This design was run with a modified .lib file in place of the original IHP SG13G2 PDK's. Gate delays, capacitances and power were changed (see the excerpt below), so these are not the results of the original IHP SG13G2. The PDK's .lef, .gds and wire RC files are unchanged.

--- src/rtl/termo_pkg.sv ---
// Shared types and constants for the guessing-game round controller.
package termo_pkg;

    typedef enum logic [2:0] {
        ENTRY   = 3'd0,
        SUBMIT  = 3'd1,
        SCORING = 3'd2,
        CHECK   = 3'd3,
        WON     = 3'd4,
        LOST    = 3'd5
    } state_t;

    localparam logic [1:0] HINT_CORRECT = 2'b10;
    localparam logic [1:0] HINT_PRESENT = 2'b01;
    localparam logic [1:0] HINT_ABSENT  = 2'b00;

    localparam logic [3:0] DIGIT_MAX = 4'd9;

    function automatic logic all_correct(input logic [1:0] h2,
                                         input logic [1:0] h1,
                                         input logic [1:0] h0);
        return (h2 == HINT_CORRECT) && (h1 == HINT_CORRECT) && (h0 == HINT_CORRECT);
    endfunction

endpackage

--- src/rtl/guess_buffer.sv ---
// Three-digit guess storage with push/pop/clear; d2 is filled first.
module guess_buffer
    import termo_pkg::*;
(
    input  logic       CLK,
    input  logic       RST_N,
    input  logic       push,
    input  logic [3:0] push_digit,
    input  logic       pop,
    input  logic       clear,
    output logic [3:0] d2,
    output logic [3:0] d1,
    output logic [3:0] d0,
    output logic [1:0] count
);

    // clear wins over pop, pop over push; out-of-range pushes are dropped here
    always_ff @(posedge CLK or negedge RST_N) begin
        if (!RST_N) begin
            d2    <= 4'd0;
            d1    <= 4'd0;
            d0    <= 4'd0;
            count <= 2'd0;
        end else if (clear) begin
            d2    <= 4'd0;
            d1    <= 4'd0;
            d0    <= 4'd0;
            count <= 2'd0;
        end else if (pop && (count != 2'd0)) begin
            case (count)
                2'd1:    d2 <= 4'd0;
                2'd2:    d1 <= 4'd0;
                2'd3:    d0 <= 4'd0;
                default: ;
            endcase
            count <= count - 2'd1;
        end else if (push && (count != 2'd3) && (push_digit <= DIGIT_MAX)) begin
            case (count)
                2'd0:    d2 <= push_digit;
                2'd1:    d1 <= push_digit;
                2'd2:    d0 <= push_digit;
                default: ;
            endcase
            count <= count + 2'd1;
        end
    end

endmodule

--- src/rtl/round_controller.sv ---
// Round controller: digit entry, submit/score handshake, win/lose tracking.
// Optional idle-entry forfeit timer enabled by defining ROUND_TIMEOUT_EN.
module round_controller
    import termo_pkg::*;
#(
    parameter int MAX_ATTEMPTS   = 6,
    parameter int SCORE_LATENCY  = 3,
    parameter int TIMEOUT_CYCLES = 50_000_000
) (
    input  logic       CLK,
    input  logic       RST_N,
    input  logic       KEY_VALID,
    input  logic [3:0] KEY_DIGIT,
    input  logic       KEY_ENTER,
    input  logic       KEY_BACK,
    input  logic [1:0] H2,
    input  logic [1:0] H1,
    input  logic [1:0] H0,
    output logic [3:0] GUESS_D2,
    output logic [3:0] GUESS_D1,
    output logic [3:0] GUESS_D0,
    output logic [1:0] DIGIT_COUNT,
    output logic [2:0] ATTEMPT,
    output logic       ENTER,
    output logic       NEW_GAME,
    output logic       BUSY,
    output logic       WIN,
    output logic       LOSE
);

    localparam int             LAT_W    = (SCORE_LATENCY > 1) ? $clog2(SCORE_LATENCY) : 1;
    localparam logic [LAT_W-1:0] LAT_LAST = LAT_W'(SCORE_LATENCY - 1);
    localparam logic [2:0]     ATT_MAX  = 3'(MAX_ATTEMPTS);

    state_t           state;
    state_t           state_nxt;
    logic [LAT_W-1:0] lat_cnt;
    logic             hit;
    logic             last_try;
    logic             miss;
    logic             start_game;
    logic             timeout_hit;
    logic             buf_push;
    logic             buf_pop;
    logic             buf_clear;

    assign hit      = all_correct(H2, H1, H0);
    assign last_try = ((ATTEMPT + 3'd1) == ATT_MAX);

`ifdef ROUND_TIMEOUT_EN
    localparam int TMO_W = $clog2(TIMEOUT_CYCLES + 1);

    logic             key_any;
    logic [TMO_W-1:0] tmo_cnt;

    assign key_any     = KEY_VALID | KEY_ENTER | KEY_BACK;
    assign timeout_hit = (state == ENTRY) && !key_any &&
                         (tmo_cnt == TMO_W'(TIMEOUT_CYCLES - 1));

    // Any key, even one that is ignored, restarts the idle window
    always_ff @(posedge CLK or negedge RST_N) begin
        if (!RST_N) begin
            tmo_cnt <= '0;
        end else if ((state != ENTRY) || key_any || timeout_hit) begin
            tmo_cnt <= '0;
        end else begin
            tmo_cnt <= tmo_cnt + 1'b1;
        end
    end
`else
    assign timeout_hit = 1'b0;
`endif

    always_ff @(posedge CLK or negedge RST_N) begin
        if (!RST_N) begin
            state <= ENTRY;
        end else begin
            state <= state_nxt;
        end
    end

    always_comb begin
        state_nxt = state;
        case (state)
            ENTRY: begin
                if (KEY_ENTER && (DIGIT_COUNT == 2'd3)) begin
                    state_nxt = SUBMIT;
                end else if (timeout_hit) begin
                    state_nxt = last_try ? LOST : ENTRY;
                end
            end
            SUBMIT:  state_nxt = SCORING;
            SCORING: if (lat_cnt == LAT_LAST) state_nxt = CHECK;
            CHECK: begin
                if (hit) begin
                    state_nxt = WON;
                end else begin
                    state_nxt = last_try ? LOST : ENTRY;
                end
            end
            WON, LOST: if (KEY_ENTER) state_nxt = ENTRY;
            default: state_nxt = ENTRY;
        endcase
    end

    // Key priority in ENTRY: ENTER, then BACK, then digit
    always_comb begin
        buf_push   = 1'b0;
        buf_pop    = 1'b0;
        buf_clear  = 1'b0;
        miss       = 1'b0;
        start_game = 1'b0;
        BUSY       = 1'b0;
        WIN        = 1'b0;
        LOSE       = 1'b0;
        case (state)
            ENTRY: begin
                if (KEY_ENTER) begin
                    buf_push = 1'b0;
                end else if (KEY_BACK) begin
                    buf_pop = 1'b1;
                end else if (KEY_VALID) begin
                    buf_push = 1'b1;
                end
                miss      = timeout_hit;
                buf_clear = timeout_hit && !last_try;
            end
            SUBMIT, SCORING: BUSY = 1'b1;
            CHECK: begin
                BUSY      = 1'b1;
                miss      = !hit;
                buf_clear = !hit && !last_try;
            end
            WON: begin
                WIN        = 1'b1;
                start_game = KEY_ENTER;
                buf_clear  = KEY_ENTER;
            end
            LOST: begin
                LOSE       = 1'b1;
                start_game = KEY_ENTER;
                buf_clear  = KEY_ENTER;
            end
            default: ;
        endcase
    end

    always_ff @(posedge CLK or negedge RST_N) begin
        if (!RST_N) begin
            ENTER    <= 1'b0;
            NEW_GAME <= 1'b0;
            ATTEMPT  <= 3'd0;
            lat_cnt  <= '0;
        end else begin
            ENTER    <= (state_nxt == SUBMIT);
            NEW_GAME <= start_game;
            if (start_game) begin
                ATTEMPT <= 3'd0;
            end else if (miss && (ATTEMPT != ATT_MAX)) begin
                ATTEMPT <= ATTEMPT + 3'd1;
            end
            lat_cnt <= (state == SCORING) ? lat_cnt + 1'b1 : '0;
        end
    end

    guess_buffer u_guess_buffer (
        .CLK        (CLK),
        .RST_N      (RST_N),
        .push       (buf_push),
        .push_digit (KEY_DIGIT),
        .pop        (buf_pop),
        .clear      (buf_clear),
        .d2         (GUESS_D2),
        .d1         (GUESS_D1),
        .d0         (GUESS_D0),
        .count      (DIGIT_COUNT)
    );

endmodule
--- config.mk ---
export PLATFORM = ihp-sg13g2
export DESIGN_NAME = round_controller
export DESIGN_NICKNAME = d
export VERILOG_FILES = /design/src/rtl/termo_pkg.sv /design/src/rtl/guess_buffer.sv /design/src/rtl/round_controller.sv
export SDC_FILE = /design/constraint.sdc
export NUM_CORES = 1
export LEC_CHECK = 0
export ABC_AREA = 1
export BUFFER_PORTS_ARGS = -buffer_cell sg13g2_buf_2
export CAP_MARGIN = 20
export CORE_UTILIZATION = 40
export DETAILED_ROUTE_END_ITERATION = 12
export LIB_FILES = /design/modified/sg13g2_stdcell_typ_1p20V_25C.lib
export PLACE_DENSITY_LB_ADDON = 0.25
export SLEW_MARGIN = 20
export SYNTH_ARGS = -nofsm -noshare
export SYNTH_HDL_FRONTEND = slang
export SYNTH_SLANG_ARGS = --single-unit
--- constraint.sdc ---
create_clock -name CLK -period 2.3 [get_ports CLK]
set_input_delay 0.345 -clock CLK [delete_from_list [all_inputs] [get_ports CLK]]
set_output_delay 0.345 -clock CLK [all_outputs]
set_load 0.02 [all_outputs]
--- ihp-sg13g2_excerpts/config.mk ---
# From ihp-sg13g2/config.mk (excerpt)
# The design's config.mk overrides what is set with ?=.
export DONT_USE_CELLS += \
sg13g2_lgcp_1 \
sg13g2_sighold \
sg13g2_slgcp_1 \
sg13g2_dfrbp_2
export CORE_MARGIN ?= 17.5
export PLACE_DENSITY ?= 0.65
export MIN_ROUTING_LAYER    ?= Metal2
export MAX_ROUTING_LAYER    ?= Metal5
--- ihp-sg13g2_excerpts/tech.lef ---
# From ihp-sg13g2/lef/sg13g2_tech.lef (excerpt)
LAYER Metal2
  TYPE ROUTING ;
  DIRECTION VERTICAL ;
  PITCH 0.48 ;
  WIDTH 0.20 ;
END Metal2
LAYER Metal3
  TYPE ROUTING ;
  DIRECTION HORIZONTAL ;
  PITCH 0.42 ;
  WIDTH 0.20 ;
END Metal3
LAYER Metal4
  TYPE ROUTING ;
  DIRECTION VERTICAL ;
  PITCH 0.48 ;
  WIDTH 0.20 ;
END Metal4
LAYER Metal5
  TYPE ROUTING ;
  DIRECTION HORIZONTAL ;
  PITCH 0.42 ;
  WIDTH 0.20 ;
END Metal5
# From ihp-sg13g2/lef/sg13g2_stdcell.lef (excerpt)
SITE CoreSite
  CLASS CORE ;
  SIZE 0.48 BY 3.78 ;
END CoreSite
--- ihp-sg13g2_excerpts/setRC.tcl ---
# From ihp-sg13g2/setRC.tcl (excerpt)
# Resistance in kohm and capacitance in pF, per um of wire. Final timing uses extracted values instead.
set_layer_rc -layer Metal2 -resistance 2.53519E-03 -capacitance 1.69121E-04
set_layer_rc -layer Metal3 -resistance 1.54329E-03 -capacitance 1.82832E-04
set_layer_rc -layer Metal4 -resistance 6.31424E-04 -capacitance 1.66454E-04
set_layer_rc -layer Metal5 -resistance 6.84051E-04 -capacitance 8.57431E-05
set_wire_rc -signal -resistance 2.07259E-03 -capacitance 1.73072E-04
set_wire_rc -clock -resistance 2.48603E-03 -capacitance 1.44812E-04
--- ihp-sg13g2_excerpts/modified/cells.lib ---
/* modified .lib (not the original values) */
/* An excerpt, not the whole library; the values are the modified ones that the flow read. Cells:
   for some kinds of gate, the type with the most total area after synthesis of the first run. Some
   cells of the worst setup path after layout of the first run are included. Delay tables are given
   for some arcs of that path, cut to the rows and columns near its slews and loads. Further tables
   are examples, with their first few index points only. Everything else is left out. */
/* /design/modified/sg13g2_stdcell_typ_1p20V_25C.lib (modified) */
library (sg13g2_stdcell_typ_1p20V_25C) {
  delay_model : table_lookup;
  capacitive_load_unit (1,pf);
  leakage_power_unit : "1pW";
  time_unit : "1ns";
  voltage_unit : "1V";
  input_threshold_pct_fall : 50;
  input_threshold_pct_rise : 50;
  nom_voltage : 1.2;
  output_threshold_pct_fall : 50;
  output_threshold_pct_rise : 50;
  slew_lower_threshold_pct_fall : 20;
  slew_lower_threshold_pct_rise : 20;
  slew_upper_threshold_pct_fall : 80;
  slew_upper_threshold_pct_rise : 80;
  power_lut_template (POWER_7x7ds1) {
    variable_1 : input_transition_time;
    variable_2 : total_output_net_capacitance;
  }
  lu_table_template (TIMING_DELAY_7x7ds1) {
    variable_1 : input_net_transition;
    variable_2 : total_output_net_capacitance;
  }
  power_lut_template (passive_POWER_7x1ds1) {
    variable_1 : input_transition_time;
  }
  cell (sg13g2_a21oi_1) {
    area : 9.072;
    cell_leakage_power : 52.6594;
    pin (Y) {
      direction : "output";
      function : "!((A1*A2)+B1)";
      timing () {
        related_pin : "A1";
        timing_sense : negative_unate;
        timing_type : combinational;
        cell_fall (TIMING_DELAY_7x7ds1) {
          index_1 ("0.0186, 0.0966, 0.174");
          index_2 ("0.001, 0.0234, 0.039");
          values ( \
            "0.0394872, 0.134277, 0.198303", \
            "0.0686326, 0.176287, 0.240891", \
            "0.0868663, 0.213236, 0.281434" \
          );
        }
      }
    }
    pin (A1) {
      direction : "input";
      capacitance : 0.00385782;
    }
    pin (A2) {
      direction : "input";
      capacitance : 0.00390335;
    }
    pin (B1) {
      direction : "input";
      capacitance : 0.00368421;
    }
  }
  cell (sg13g2_dfrbpq_1) {
    area : 48.9888;
    cell_leakage_power : 311.415;
    pin (Q) {
      direction : "output";
      function : "IQ";
      timing () {
        related_pin : "CLK";
        timing_sense : non_unate;
        timing_type : rising_edge;
        cell_fall (TIMING_DELAY_7x7ds1) {
          index_1 ("0.0186, 0.0966");
          index_2 ("0.001, 0.0234, 0.039");
          values ( \
            "0.154285, 0.209118, 0.243731", \
            "0.191894, 0.246853, 0.281603" \
          );
        }
      }
    }
    pin (CLK) {
      direction : "input";
      capacitance : 0.00332362;
      internal_power () {
        rise_power (passive_POWER_7x1ds1) {
          index_1 ("0.0186, 0.0966");
          values ( \
            "0.00607574, 0.00586328" \
          );
        }
      }
    }
    pin (D) {
      direction : "input";
      capacitance : 0.00170354;
    }
    pin (RESET_B) {
      direction : "input";
      capacitance : 0.00610399;
    }
    ff (IQ,IQN) {
      clear : "RESET_B'";
      clocked_on : "CLK";
      next_state : "D";
    }
  }
  cell (sg13g2_inv_1) {
    area : 5.4432;
    cell_leakage_power : 42.2121;
    pin (Y) {
      direction : "output";
      function : "!(A)";
      timing () {
        related_pin : "A";
        timing_sense : negative_unate;
        timing_type : combinational;
        cell_rise (TIMING_DELAY_7x7ds1) {
          index_1 ("0.0186, 0.0966");
          index_2 ("0.001, 0.0234");
          values ( \
            "0.0226212, 0.0933866", \
            "0.0438167, 0.140117" \
          );
        }
      }
      internal_power () {
        related_pin : "A";
        rise_power (POWER_7x7ds1) {
          index_1 ("0.0186, 0.0966");
          index_2 ("0.001, 0.0234");
          values ( \
            "0.00124506, 0.00160107", \
            "0.00124469, 0.0014029" \
          );
        }
      }
    }
    pin (A) {
      direction : "input";
      capacitance : 0.00326889;
    }
  }
  cell (sg13g2_nand2_1) {
    area : 7.2576;
    cell_leakage_power : 50.3723;
    pin (Y) {
      direction : "output";
      function : "!(A*B)";
      timing () {
        related_pin : "A";
        timing_sense : negative_unate;
        timing_type : combinational;
        cell_fall (TIMING_DELAY_7x7ds1) {
          index_1 ("0.0966, 0.174");
          index_2 ("0.001, 0.0234, 0.039");
          values ( \
            "0.0545191, 0.170567, 0.237082", \
            "0.0677459, 0.207234, 0.278296" \
          );
        }
      }
      internal_power () {
        related_pin : "B";
        rise_power (POWER_7x7ds1) {
          index_1 ("0.0186, 0.0966");
          index_2 ("0.001, 0.0234, 0.039");
          values ( \
            "0.00182224, 0.00196007, 0.00193701", \
            "0.00167973, 0.0018329, 0.00183776" \
          );
        }
      }
    }
    pin (A) {
      direction : "input";
      capacitance : 0.00279935;
    }
    pin (B) {
      direction : "input";
      capacitance : 0.00288878;
    }
  }
  cell (sg13g2_nand3_1) {
    area : 9.072;
    pin (Y) {
      direction : "output";
      function : "!(A*B*C)";
      timing () {
        related_pin : "A";
        timing_sense : negative_unate;
        timing_type : combinational;
        cell_fall (TIMING_DELAY_7x7ds1) {
          index_1 ("0.0966, 0.174, 0.3294");
          index_2 ("0.001, 0.0234");
          values ( \
            "0.0715032, 0.223593", \
            "0.0882022, 0.259899", \
            "0.11139, 0.320543" \
          );
        }
      }
    }
    pin (A) {
      direction : "input";
      capacitance : 0.00279338;
    }
    pin (B) {
      direction : "input";
      capacitance : 0.00291921;
    }
    pin (C) {
      direction : "input";
      capacitance : 0.00288979;
    }
  }
  cell (sg13g2_nor2_1) {
    area : 7.2576;
    cell_leakage_power : 36.4863;
    pin (Y) {
      direction : "output";
      function : "!(A+B)";
      timing () {
        related_pin : "B";
        timing_sense : negative_unate;
        timing_type : combinational;
        cell_rise (TIMING_DELAY_7x7ds1) {
          index_1 ("0.0186, 0.0966");
          index_2 ("0.001, 0.0234, 0.039");
          values ( \
            "0.0446591, 0.211534, 0.325051", \
            "0.0734811, 0.256017, 0.36966" \
          );
        }
      }
    }
    pin (A) {
      direction : "input";
      capacitance : 0.00316231;
    }
    pin (B) {
      direction : "input";
      capacitance : 0.00303582;
    }
  }
  cell (sg13g2_o21ai_1) {
    area : 9.072;
    cell_leakage_power : 68.3856;
    pin (Y) {
      direction : "output";
      function : "!((A1+A2)*B1)";
      timing () {
        related_pin : "A1";
        timing_sense : negative_unate;
        timing_type : combinational;
        cell_rise (TIMING_DELAY_7x7ds1) {
          index_1 ("0.0186, 0.0966");
          index_2 ("0.001, 0.0234");
          values ( \
            "0.0989254, 0.330968", \
            "0.141115, 0.378927" \
          );
        }
      }
    }
    pin (A1) {
      direction : "input";
      capacitance : 0.00374242;
    }
    pin (A2) {
      direction : "input";
      capacitance : 0.00370807;
    }
    pin (B1) {
      direction : "input";
      capacitance : 0.00356269;
    }
  }
  cell (sg13g2_xnor2_1) {
    area : 14.5152;
    cell_leakage_power : 103.227;
    pin (Y) {
      direction : "output";
      function : "!(A^B)";
      timing () {
        related_pin : "A";
        timing_sense : non_unate;
        timing_type : combinational;
        cell_rise (TIMING_DELAY_7x7ds1) {
          index_1 ("0.0186, 0.0966, 0.174");
          index_2 ("0.001, 0.0234");
          values ( \
            "0.0565719, 0.193872", \
            "0.0852153, 0.227326", \
            "0.103009, 0.256222" \
          );
        }
      }
    }
    pin (A) {
      direction : "input";
      capacitance : 0.00590288;
    }
    pin (B) {
      direction : "input";
      capacitance : 0.00534273;
    }
  }
}
Results with the modified .lib:
# ---- The excerpt's cells in the synthesized netlist of the first run
# cell_type count total_area_um2
set synth_cells_by_type {}
lappend synth_cells_by_type {dfrbpq_1 24 1175.7}
lappend synth_cells_by_type {nand2_1 42 304.8}
lappend synth_cells_by_type {nand3_1 20 181.4}
lappend synth_cells_by_type {inv_1 23 125.2}
lappend synth_cells_by_type {nor2_1 15 108.9}
lappend synth_cells_by_type {a21oi_1 5 45.4}
lappend synth_cells_by_type {xnor2_1 1 14.5}
lappend synth_cells_by_type {o21ai_1 1 9.1}
lappend synth_cells_by_type {{other types (9)} 31 315.7}
lappend synth_cells_by_type {total 162 2280.7}

# ---- Cell delays on the worst setup path of the routed design of the first run
# Extracted parasitics: loads include the wires, and delays are computed at the effective capacitance, not at the whole load.
dict set report layout_launch {
  path_type {register to register}
  launch_clk_at_ns 0.1958
}
# cell_type pins edge_in_out input_wire_delay_ns input_slew_ns output_load_pF arc_delay_ns
set layout_path_arcs {}
lappend layout_path_arcs {dfrbpq_1 {CLK to Q} {rise to fall} 0.0000 0.0463 0.0322 0.2418}
lappend layout_path_arcs {nand2_1 {A to Y} {fall to rise} 0.0004 0.1040 0.0188 0.1178}
lappend layout_path_arcs {nand3_1 {A to Y} {rise to fall} 0.0002 0.1017 0.0070 0.1139}
lappend layout_path_arcs {nor2_1 {B to Y} {fall to rise} 0.0001 0.0931 0.0103 0.1479}
lappend layout_path_arcs {nand2_1 {A to Y} {rise to fall} 0.0000 0.1417 0.0102 0.1155}
lappend layout_path_arcs {inv_1 {A to Y} {fall to rise} 0.0001 0.0898 0.0045 0.0568}
lappend layout_path_arcs {a21oi_1 {A1 to Y} {rise to fall} 0.0000 0.0436 0.0217 0.1397}
lappend layout_path_arcs {nand2_1 {A to Y} {fall to rise} 0.0005 0.1601 0.0149 0.1209}
lappend layout_path_arcs {nand2_1 {B to Y} {rise to fall} 0.0001 0.0983 0.0032 0.0726}
lappend layout_path_arcs {nand2_1 {A to Y} {fall to rise} 0.0000 0.0429 0.0074 0.0510}
dict set report layout_path_end {
  arrival_ns 1.3754
  required_time_ns 2.3750
  slack_ns 0.9996
}

Results with the modified .lib:
==> flow_metrics.tcl, run 1 <==
set metrics [dict create \
    n_antenna_cell 0 \
    cts_max_level 2 \
    power_frac_comb_pct 39.2 \
    drv_fanout 0 \
    power_density_nw_per_um2 379.0 \
    holdBufCountCts 0 \
    routabilityCongestion 0.4720 \
    num_vias 1137 \
    insertion_delay_ps 200 \
    drtIter0Drc 66 \
    hp-class "flip-flop to flip-flop" \
    wl_metal2_mm 2.408 \
    synthDistinctLibCells 17 \
    setup_viol 0 \
    power_frac_clock_pct 14.2 \
    antenna_found_initial 0 \
    syn_avg_cell_area_um2 14.08 \
    cp-end-kind "flip-flop" \
    cts_buffer_depth 2 \
    rows 19 \
    synth_cells 162 \
    power_frac_seq_pct 46.6 \
    dp.cells 203 \
    yosys.area.top_type_share_pct 51.55 \
    synthesis.nets 177 \
    final_cell_mix "nand2_1 (42), buf_2 (36), dfrbpq_1 (24), inv_1 (23), nand3_1 (20)" \
    critPathLaunchType "flip-flop" \
    maxSlewHeadroom_pct 89.38 \
    cts-buffers-inserted 5 \
    fp.dieW_um 110.5 \
    timing.hold.ws_ps 284.9 \
    clkSinkCount 24 \
    cp.required_ps 2370 \
    grt_first_pass_wirelength_mm 7.070 \
    vdd_drop_max_mv 5.087 \
    yosys_warnings 1 \
    intPower_mw 0.5926 \
    crit_path_max_fanout 7 \
    synth_area_um2 2281 \
    area_delta_synth_final_pct 19.09 \
    path_clk_slew_ps 50 \
    critPathKind "flip-flop to flip-flop" \
    filler_cell_count 330 \
    sw_frac_of_total_pct 42.43 \
    setup_tns_ps 0 \
    arrival_ps 1380 \
    die_y_um 110.5 \
    finalWorstPathRequiredPeriod_ps 1300 \
    dpl.hpwl_mm 3.524 \
    fmax_mhz 769.0 \
    maxSlewViolCount 0 \
    die_area_um2 12210 \
    fin_cells 208 \
    drc 0 \
    hold_viol_final 0 \
    synth_seq_area_share_pct 51.55 \
    drv_cap 0 \
    grt_usage_pct 5.326 \
    io_buffers 36 \
    grt_pass1_vias 1205 \
    postCtsSetupBuffers 0 \
    routedWlPerCell_um 20.45 \
    dr_wl_metal3_mm 1.776 \
    cts-root-buf "buf_4" \
    cts_resized 0 \
    top_layer_used "Metal4" \
    cts_tree "built" \
    yosys.area.top_type "dfrbpq_1" \
    fin_nets 225 \
    outcome "completed" \
    finalClockSkew_ps 4.617 \
    start_util_pct 42.41 \
    io_pins 37 \
    p_leak_nw 147.1 \
    synth_seq_cells 24 \
    vias_per_cell 5.466 \
    grt_overflow 0 \
    rsz0062_at_grt "no" \
    synth_area_leaders "dfrbpq_1 (52%), nand2_1 (13%), nand3_1 (8.0%), inv_1 (5.5%), nand4_1 (4.8%)" \
    route.metal4.wl_um 69 \
    drt_first_pass_iters 4 \
    wirelength_mm 4.254 \
    nWellTaps 0 \
    drive_above_1_share_pct 24.52 \
    core_um2 5378 \
    ant_nets 0 \
    timing.final.crit_share_pct 56.54 \
    tightest_slew_ps 266.2 \
    final_common_cell "nand2_1" \
    final_util_pct 50.51 \
    p_switching_mw 0.4368 \
    grt_max_degree 9 \
]
[cell usage after synthesis]
library cell  instances
a21o_1                1
a21oi_1               5
dfrbpq_1             24
inv_1                23
inv_2                 2
nand2_1              42
nand2_2               5
nand2b_1              3
nand3_1              20
nand4_1              10
nor2_1               15
nor2_2                3
nor2b_1               4
nor3_1                2
nor4_1                1
o21ai_1               1
xnor2_1               1
[per-stage QoR]
| stage | total power [mW] | cell area (um^2) | setup WS, ps |
|---|---|---|---|
| floorplan | 0.7518 | 2281 | 1115 |
| global placement | 0.8785 | 2644 | 926.2 |
| detailed placement | 0.8939 | 2644 | 885.7 |
| CTS | 1.045 | 2716 | 1011 |
| global route | 1.124 | 2716 | 807.6 |
| finish | 1.030 | 2716 | 999.6 |
[final cells by class]
type | count | area, um^2 | share of cell area, %
multi-input combinational | 113 | 965.3 | 35.54
inverter | 25 | 139.7 | 5.144
sequential | 24 | 1176 | 43.29
clock buffer | 5 | 72.58 | 2.672
timing repair buffer | 41 | 362.9 | 13.36
[kinds of logic after synthesis]
logic type,after synthesis,share of synthesized area [%]
compound gates,7,2.944
buf+inv,25,6.126
flops,24,51.55
simple gates,105,38.74
xor+xnor,1,0.6364
[worst max-delay path: stages (launching register included)]
cell and delay [ps]:
dfrbpq_1 240, nand2_1 120, nand3_1 110, nor2_1 150, nand2_1 120, inv_1 60, a21oi_1 140, nand2_1 120
nand2_1 70, nand2_1 50
[flip-flops by register name, indices dropped and copies added (netlist names)]
name / flops
ATTEMPT: 3
ENTER: 1
NEW_GAME: 1
lat_cnt: 2
state: 3
u_guess_buffer.count: 2
u_guess_buffer.d0: 4
u_guess_buffer.d1: 4
u_guess_buffer.d2: 4
[metal layers]
metal | up-vias | GRT usage, %
Metal2 | 487 | 13.91
Metal5 | - | 0
Metal4 | 0 | 0
Metal1 | 631 | -
Metal3 | 19 | 8.132
[power groups by stage]
| stage | Combinational [mW] | Sequential (mW) | Clock [mW] |
|---|---|---|---|
| after global routing | 0.461 | 0.492 | 0.170 |
| after floorplan | 0.227 | 0.525 | 0 |
| after detailed placement | 0.408 | 0.486 | 0 |
| final | 0.403 | 0.479 | 0.147 |
| after global placement | 0.401 | 0.478 | 0 |
| after CTS | 0.410 | 0.481 | 0.154 |
[worst paths after layout]
| check | slack (ps) | endpoint | cells after the start | start |
|---|---|---|---|---|
| max | 1000 | u_guess_buffer.d2[2] | 9 | u_guess_buffer.count[0] |
| min | 280 | lat_cnt[0] | 1 | lat_cnt[0] |
| max reg2reg | 1000 | u_guess_buffer.d2[2] | 9 | u_guess_buffer.count[0] |
| min reg2reg | 280 | lat_cnt[0] | 1 | lat_cnt[0] |
| max in group asynchronous | 1410 | u_guess_buffer.d0[3] | 3 | RST_N |
| min in group asynchronous | 340 | NEW_GAME | 1 | RST_N |
Power figures use the tool's default switching activity.
==> run 2, diff against run 1 <==
Clock period 2.3 ns to 1.35 ns, I/O delays scaled along.
Results with the modified .lib:
==> flow_metrics.tcl, run 2 (same netlist as run 1, synthesis figures left out) <==
set metrics [dict create \
    outcome "completed" \
    die_y_um 110.5 \
    area.sequential_um2 1176 \
    drtIter0Drc 54 \
    timing.final.crit_share_pct 89.54 \
    wirelength_mm 4.283 \
    final_cell_mix "nand2_1 (41), buf_2 (37), dfrbpq_1 (24), inv_1 (22), nand3_1 (20)" \
    grt_first_pass_wirelength_mm 6.962 \
    crit_path_max_fanout 8 \
    setup_viol 0 \
    drc 0 \
    finalClockSkew_ps 5.716 \
    io_buffers 36 \
    hold_depth 3 \
    slowest_delay_ps 240 \
    cp-end-kind "flip-flop" \
    ant_nets 0 \
    nWellTaps 0 \
    routabilityCongestion 0.4721 \
    routedWlPerCell_um 20.40 \
    cp_common_cell "nor2_2" \
    area_delta_synth_final_pct 20.68 \
    holdBufCountCts 0 \
    hp-class "input pin to flip-flop" \
    finalWorstPathRequiredPeriod_ps 1209 \
    n_antenna_cell 0 \
    grt_overflow 0 \
    multi_input_area_um2 983.4 \
    final_common_cell "nand2_1" \
    crit_slowest_cell "dfrbpq_1" \
    arrival_ps 1280 \
    cts_buffer_depth 2 \
    insertion_delay_ps 200 \
    cts_max_level 2 \
    vias_per_cell 5.486 \
    wl_metal2_mm 2.347 \
    maxSlewViolCount 0 \
    setup_tns_ps 0 \
    route.metal4.wl_um 141 \
    power_density_nw_per_um2 641.4 \
    start_util_pct 42.41 \
    drt_first_pass_iters 4 \
    path_clk_slew_ps 40 \
    drive_above_1_share_pct 27.62 \
    cp.depth 6 \
    filler_cell_count 325 \
    cts-root-buf "buf_4" \
    cts_tree "built" \
    io_pins 37 \
    cp.required_ps 1420 \
    p_leak_nw 145.8 \
    tightest_slew_ps 265.9 \
    path_cells "nor2_1 > nor2_2 > nor2_2 > buf_1 > nand4_1 > nand2_1" \
    rsz0062_at_grt "no" \
    drv_cap 0 \
    final_util_pct 51.18 \
    cts-buffers-inserted 5 \
    grt_max_degree 9 \
    fin_nets 227 \
    drv_fanout 0 \
    die_area_um2 12210 \
    fmax_mhz 827.3 \
    grt_pass1_vias 1167 \
    num_vias 1152 \
    largest_registers "u_guess_buffer.d0 (4), u_guess_buffer.d1 (4), u_guess_buffer.d2 (4)" \
    reg2regPathDepth 6 \
    hold_viol_final 0 \
    dr_wl_metal3_mm 1.794 \
    critPathLaunchType "flip-flop" \
    maxSlewHeadroom_pct 89.39 \
    rows 19 \
    path_delay_family "simple AND/OR/NAND/NOR gates" \
    critPathKind "flip-flop to flip-flop" \
    fp.dieW_um 110.5 \
    r2r_slack_ps 140 \
    dpl.hpwl_mm 3.470 \
    clkSinkCount 24 \
    critPathBufInv 1 \
    antenna_found_initial 0 \
    vdd_drop_max_mv 4.340 \
    core_um2 5378 \
    grt_usage_pct 5.199 \
]
==> run 2: cell types whose count changed in the layout (fill, tap and decap cells not counted) <==
cell	delta
nor2_1	-4
buf_2	+1
nand2_2	+1
inv_1	-1
nand2_1	-1
buf_1	+1
nor2_2	+4
inv_2	+1
==> run 2: layout make-up <==
type                       instances  area share (%)
timing repair buffer              43           13.78
multi-input combinational        113           35.73
inverter                          25           5.142
sequential                        24           42.72
clock buffer                       5           2.637
==> run 2: report_power, final <==
group | switching (mW) | total (mW) | internal [mW]
clock network | 0.162 | 0.243 | 0.0808
logic | 0.469 | 0.704 | 0.235
registers | 0.117 | 0.818 | 0.701
total | 0.748 | 1.77 | 1.02
==> run 2: path summary, 6_finish.rpt <==
kind	endpoint	start
min	u_guess_buffer.d1[2]	KEY_DIGIT[2]
min reg2reg	lat_cnt[0]	lat_cnt[0]
max reg2reg	u_guess_buffer.d0[0]	u_guess_buffer.count[0]
max in group asynchronous	lat_cnt[0]	RST_N
min in group asynchronous	NEW_GAME	RST_N
max	u_guess_buffer.d0[0]	u_guess_buffer.count[0]
==> run 2: worst register-to-register path, stage by stage, from the launching register on <==
cell and delay [ps]:
dfrbpq_1 240, nor2_1 230, nor2_2 130, nor2_2 120, buf_1 160, nand4_1 140, nand2_1 70
==> run 2: stage by stage <==
step                      std cells  setup WS [ps]  hold slack (ps)  power, mW  instance area [um^2]
after detailed placement        204          104.7            271.8      1.518                  2651
after global placement          204          132.0            260.2      1.501                  2651
final                           210          141.2            206.8      1.765                  2752
after global routing            210          20.65            196.5      1.918                  2752
after floorplan                 162          245.8            249.5      1.281                  2281
after CTS                       209          121.5            197.5      1.772                  2723
==> run 2: metal layers <==
metal	GRT usage, %	part of all wire, %	up-vias
Metal1	-	-	638
Metal2	13.56	55	499
Metal3	7.955	42	15
Metal4	0	3.3	0
Metal5	0	0	-
==> run 2: what timing repair did <==
| action | 4_1_cts | 5_1_grt |
|---|---|---|
| resized for setup | 0 | 6 |
| setup buffers | 0 | 1 |
| endpoints found under the setup margin | 0 | 14 |
==> run 3, diff against run 2 <==
Settings changed: PLACE_DENSITY set to 0.62, PLACE_DENSITY_LB_ADDON 0.25 to not set.
Results with the modified .lib:
==> flow_metrics.tcl, run 3 (same netlist as run 1, synthesis figures left out) <==
set metrics [dict create \
    outcome "completed" \
    power_density_nw_per_um2 642.7 \
    n_antenna_cell 0 \
    cts_tree "built" \
    grt_pass1_vias 1155 \
    final_util_pct 51.08 \
    fmax_mhz 835.5 \
    wl_metal2_mm 2.483 \
    core_um2 5378 \
    top_layer_used "Metal4" \
    routedWlPerCell_um 20.80 \
    cp.required_ps 1430 \
    drtIter0Drc 52 \
    die_area_um2 12210 \
    setup_viol 0 \
    final_cell_area_um2 2747 \
    fin_cells 210 \
    maxSlewViolCount 0 \
    wirelength_mm 4.369 \
    io_pins 37 \
    dp.cells 204 \
    crit_path_max_fanout 8 \
    finalWorstPathRequiredPeriod_ps 1197 \
    cts_max_level 2 \
    start_util_pct 42.41 \
    critPathKind "flip-flop to flip-flop" \
    final_common_cell "nand2_1" \
    drv_fanout 0 \
    fp.dieW_um 110.5 \
    cts_buffer_depth 2 \
    grt_first_pass_wirelength_mm 6.861 \
    holdBufCountCts 0 \
    antenna_found_initial 0 \
    placed_area_um2 2651 \
    dr_wl_metal3_mm 1.819 \
    tightest_slew_ps 257.9 \
    largest_registers "u_guess_buffer.d0 (4), u_guess_buffer.d1 (4), u_guess_buffer.d2 (4)" \
    grt_usage_pct 5.250 \
    fin_nets 227 \
    arrival_ps 1280 \
    ant_nets 0 \
    grt_overflow 0 \
    area_delta_synth_final_pct 20.45 \
    drt_first_pass_iters 4 \
    drv_cap 0 \
    vias_per_cell 5.414 \
    hp-class "input pin to flip-flop" \
    critPathLaunchType "flip-flop" \
    filler_cell_count 336 \
    hold_viol_final 0 \
    clkSinkCount 24 \
    area.sequential_um2 1176 \
    rows 19 \
    nWellTaps 0 \
    grt_max_degree 9 \
    dpl.hpwl_mm 3.513 \
    multi_input_area_um2 979.8 \
    cts-root-buf "buf_4" \
    finalClockSkew_ps 7.227 \
    final_cell_mix "nand2_1 (41), buf_2 (37), dfrbpq_1 (24), inv_1 (23), nand3_1 (20)" \
    r2r_slack_ps 150 \
    insertion_delay_ps 200 \
    p_leak_nw 144.4 \
    routabilityCongestion 0.4717 \
    setup_tns_ps 0 \
    path_clk_slew_ps 50 \
    maxSlewHeadroom_pct 89.71 \
    cp-end-kind "flip-flop" \
    timing.final.crit_share_pct 88.66 \
    vdd_drop_max_mv 6.401 \
    io_buffers 36 \
    num_vias 1137 \
    drc 0 \
    cts-buffers-inserted 5 \
    rsz0062_at_grt "no" \
    drive_above_1_share_pct 26.67 \
    die_y_um 110.5 \
    route.metal4.wl_um 65 \
]
## run 3: changes by cell type in the layout (fill, tap and decap cells not counted)
cell / delta
inv_1: +1
inv_2: -1
nor2_2: -1
nor2_1: +1
## run 3: repair_timing
item                       in CTS  in global routing
resized for setup               0                  4
setup buffers                   0                  1
setup endpoints to repair       0                 15
## run 3: final timing paths
| check | startpoint | endpoint | depth (start not counted) |
|---|---|---|---|
| max reg2reg | state[2] | u_guess_buffer.d1[3] | 8 |
| max | state[2] | u_guess_buffer.d1[3] | 8 |
| min in group asynchronous | RST_N | u_guess_buffer.d1[0] | 1 |
| max in group asynchronous | RST_N | ATTEMPT[1] | 2 |
| min | KEY_DIGIT[1] | u_guess_buffer.d0[1] | 3 |
| min reg2reg | lat_cnt[0] | lat_cnt[0] | 1 |
## run 3: per-layer routing
| metal | vias to the layer above | global-route usage [%] |
|---|---|---|
| Metal5 | - | 0 |
| Metal4 | 0 | 0.1577 |
| Metal3 | 15 | 7.454 |
| Metal2 | 483 | 14.31 |
| Metal1 | 639 | - |
## run 3: metrics by stage
step                      setup slack (ps)  total power, mW  hold WS [ps]
final                                153.1            1.766         200.4
after global routing                 13.44            1.923         188.7
after CTS                            67.51            1.780         189.3
after detailed placement             95.20            1.522         271.2
after global placement               133.9            1.505         261.5
after floorplan                      245.8            1.281         249.5
## run 3: worst max-delay path, stage by stage, from the launching register on
cell and delay [ps]:
dfrbpq_1 260, inv_1 120, nand4_1 70, buf_2 90
nor2_2 60, nor2_2 120, buf_1 160, nand4_1 120
nand2_1 60
## run 3: cell type report
type / instances / area share (%)
clock buffers: 5 / 2.642
repair buffers: 43 / 13.80
flip-flops and latches: 24 / 42.80
inverters: 25 / 5.086
multi-input cells: 113 / 35.67
## run 3: report_power, final
| part | switching [mW] | internal, mW |
|---|---|---|
| clock network | 0.171 | 0.0809 |
| registers | 0.114 | 0.701 |
| logic | 0.465 | 0.234 |
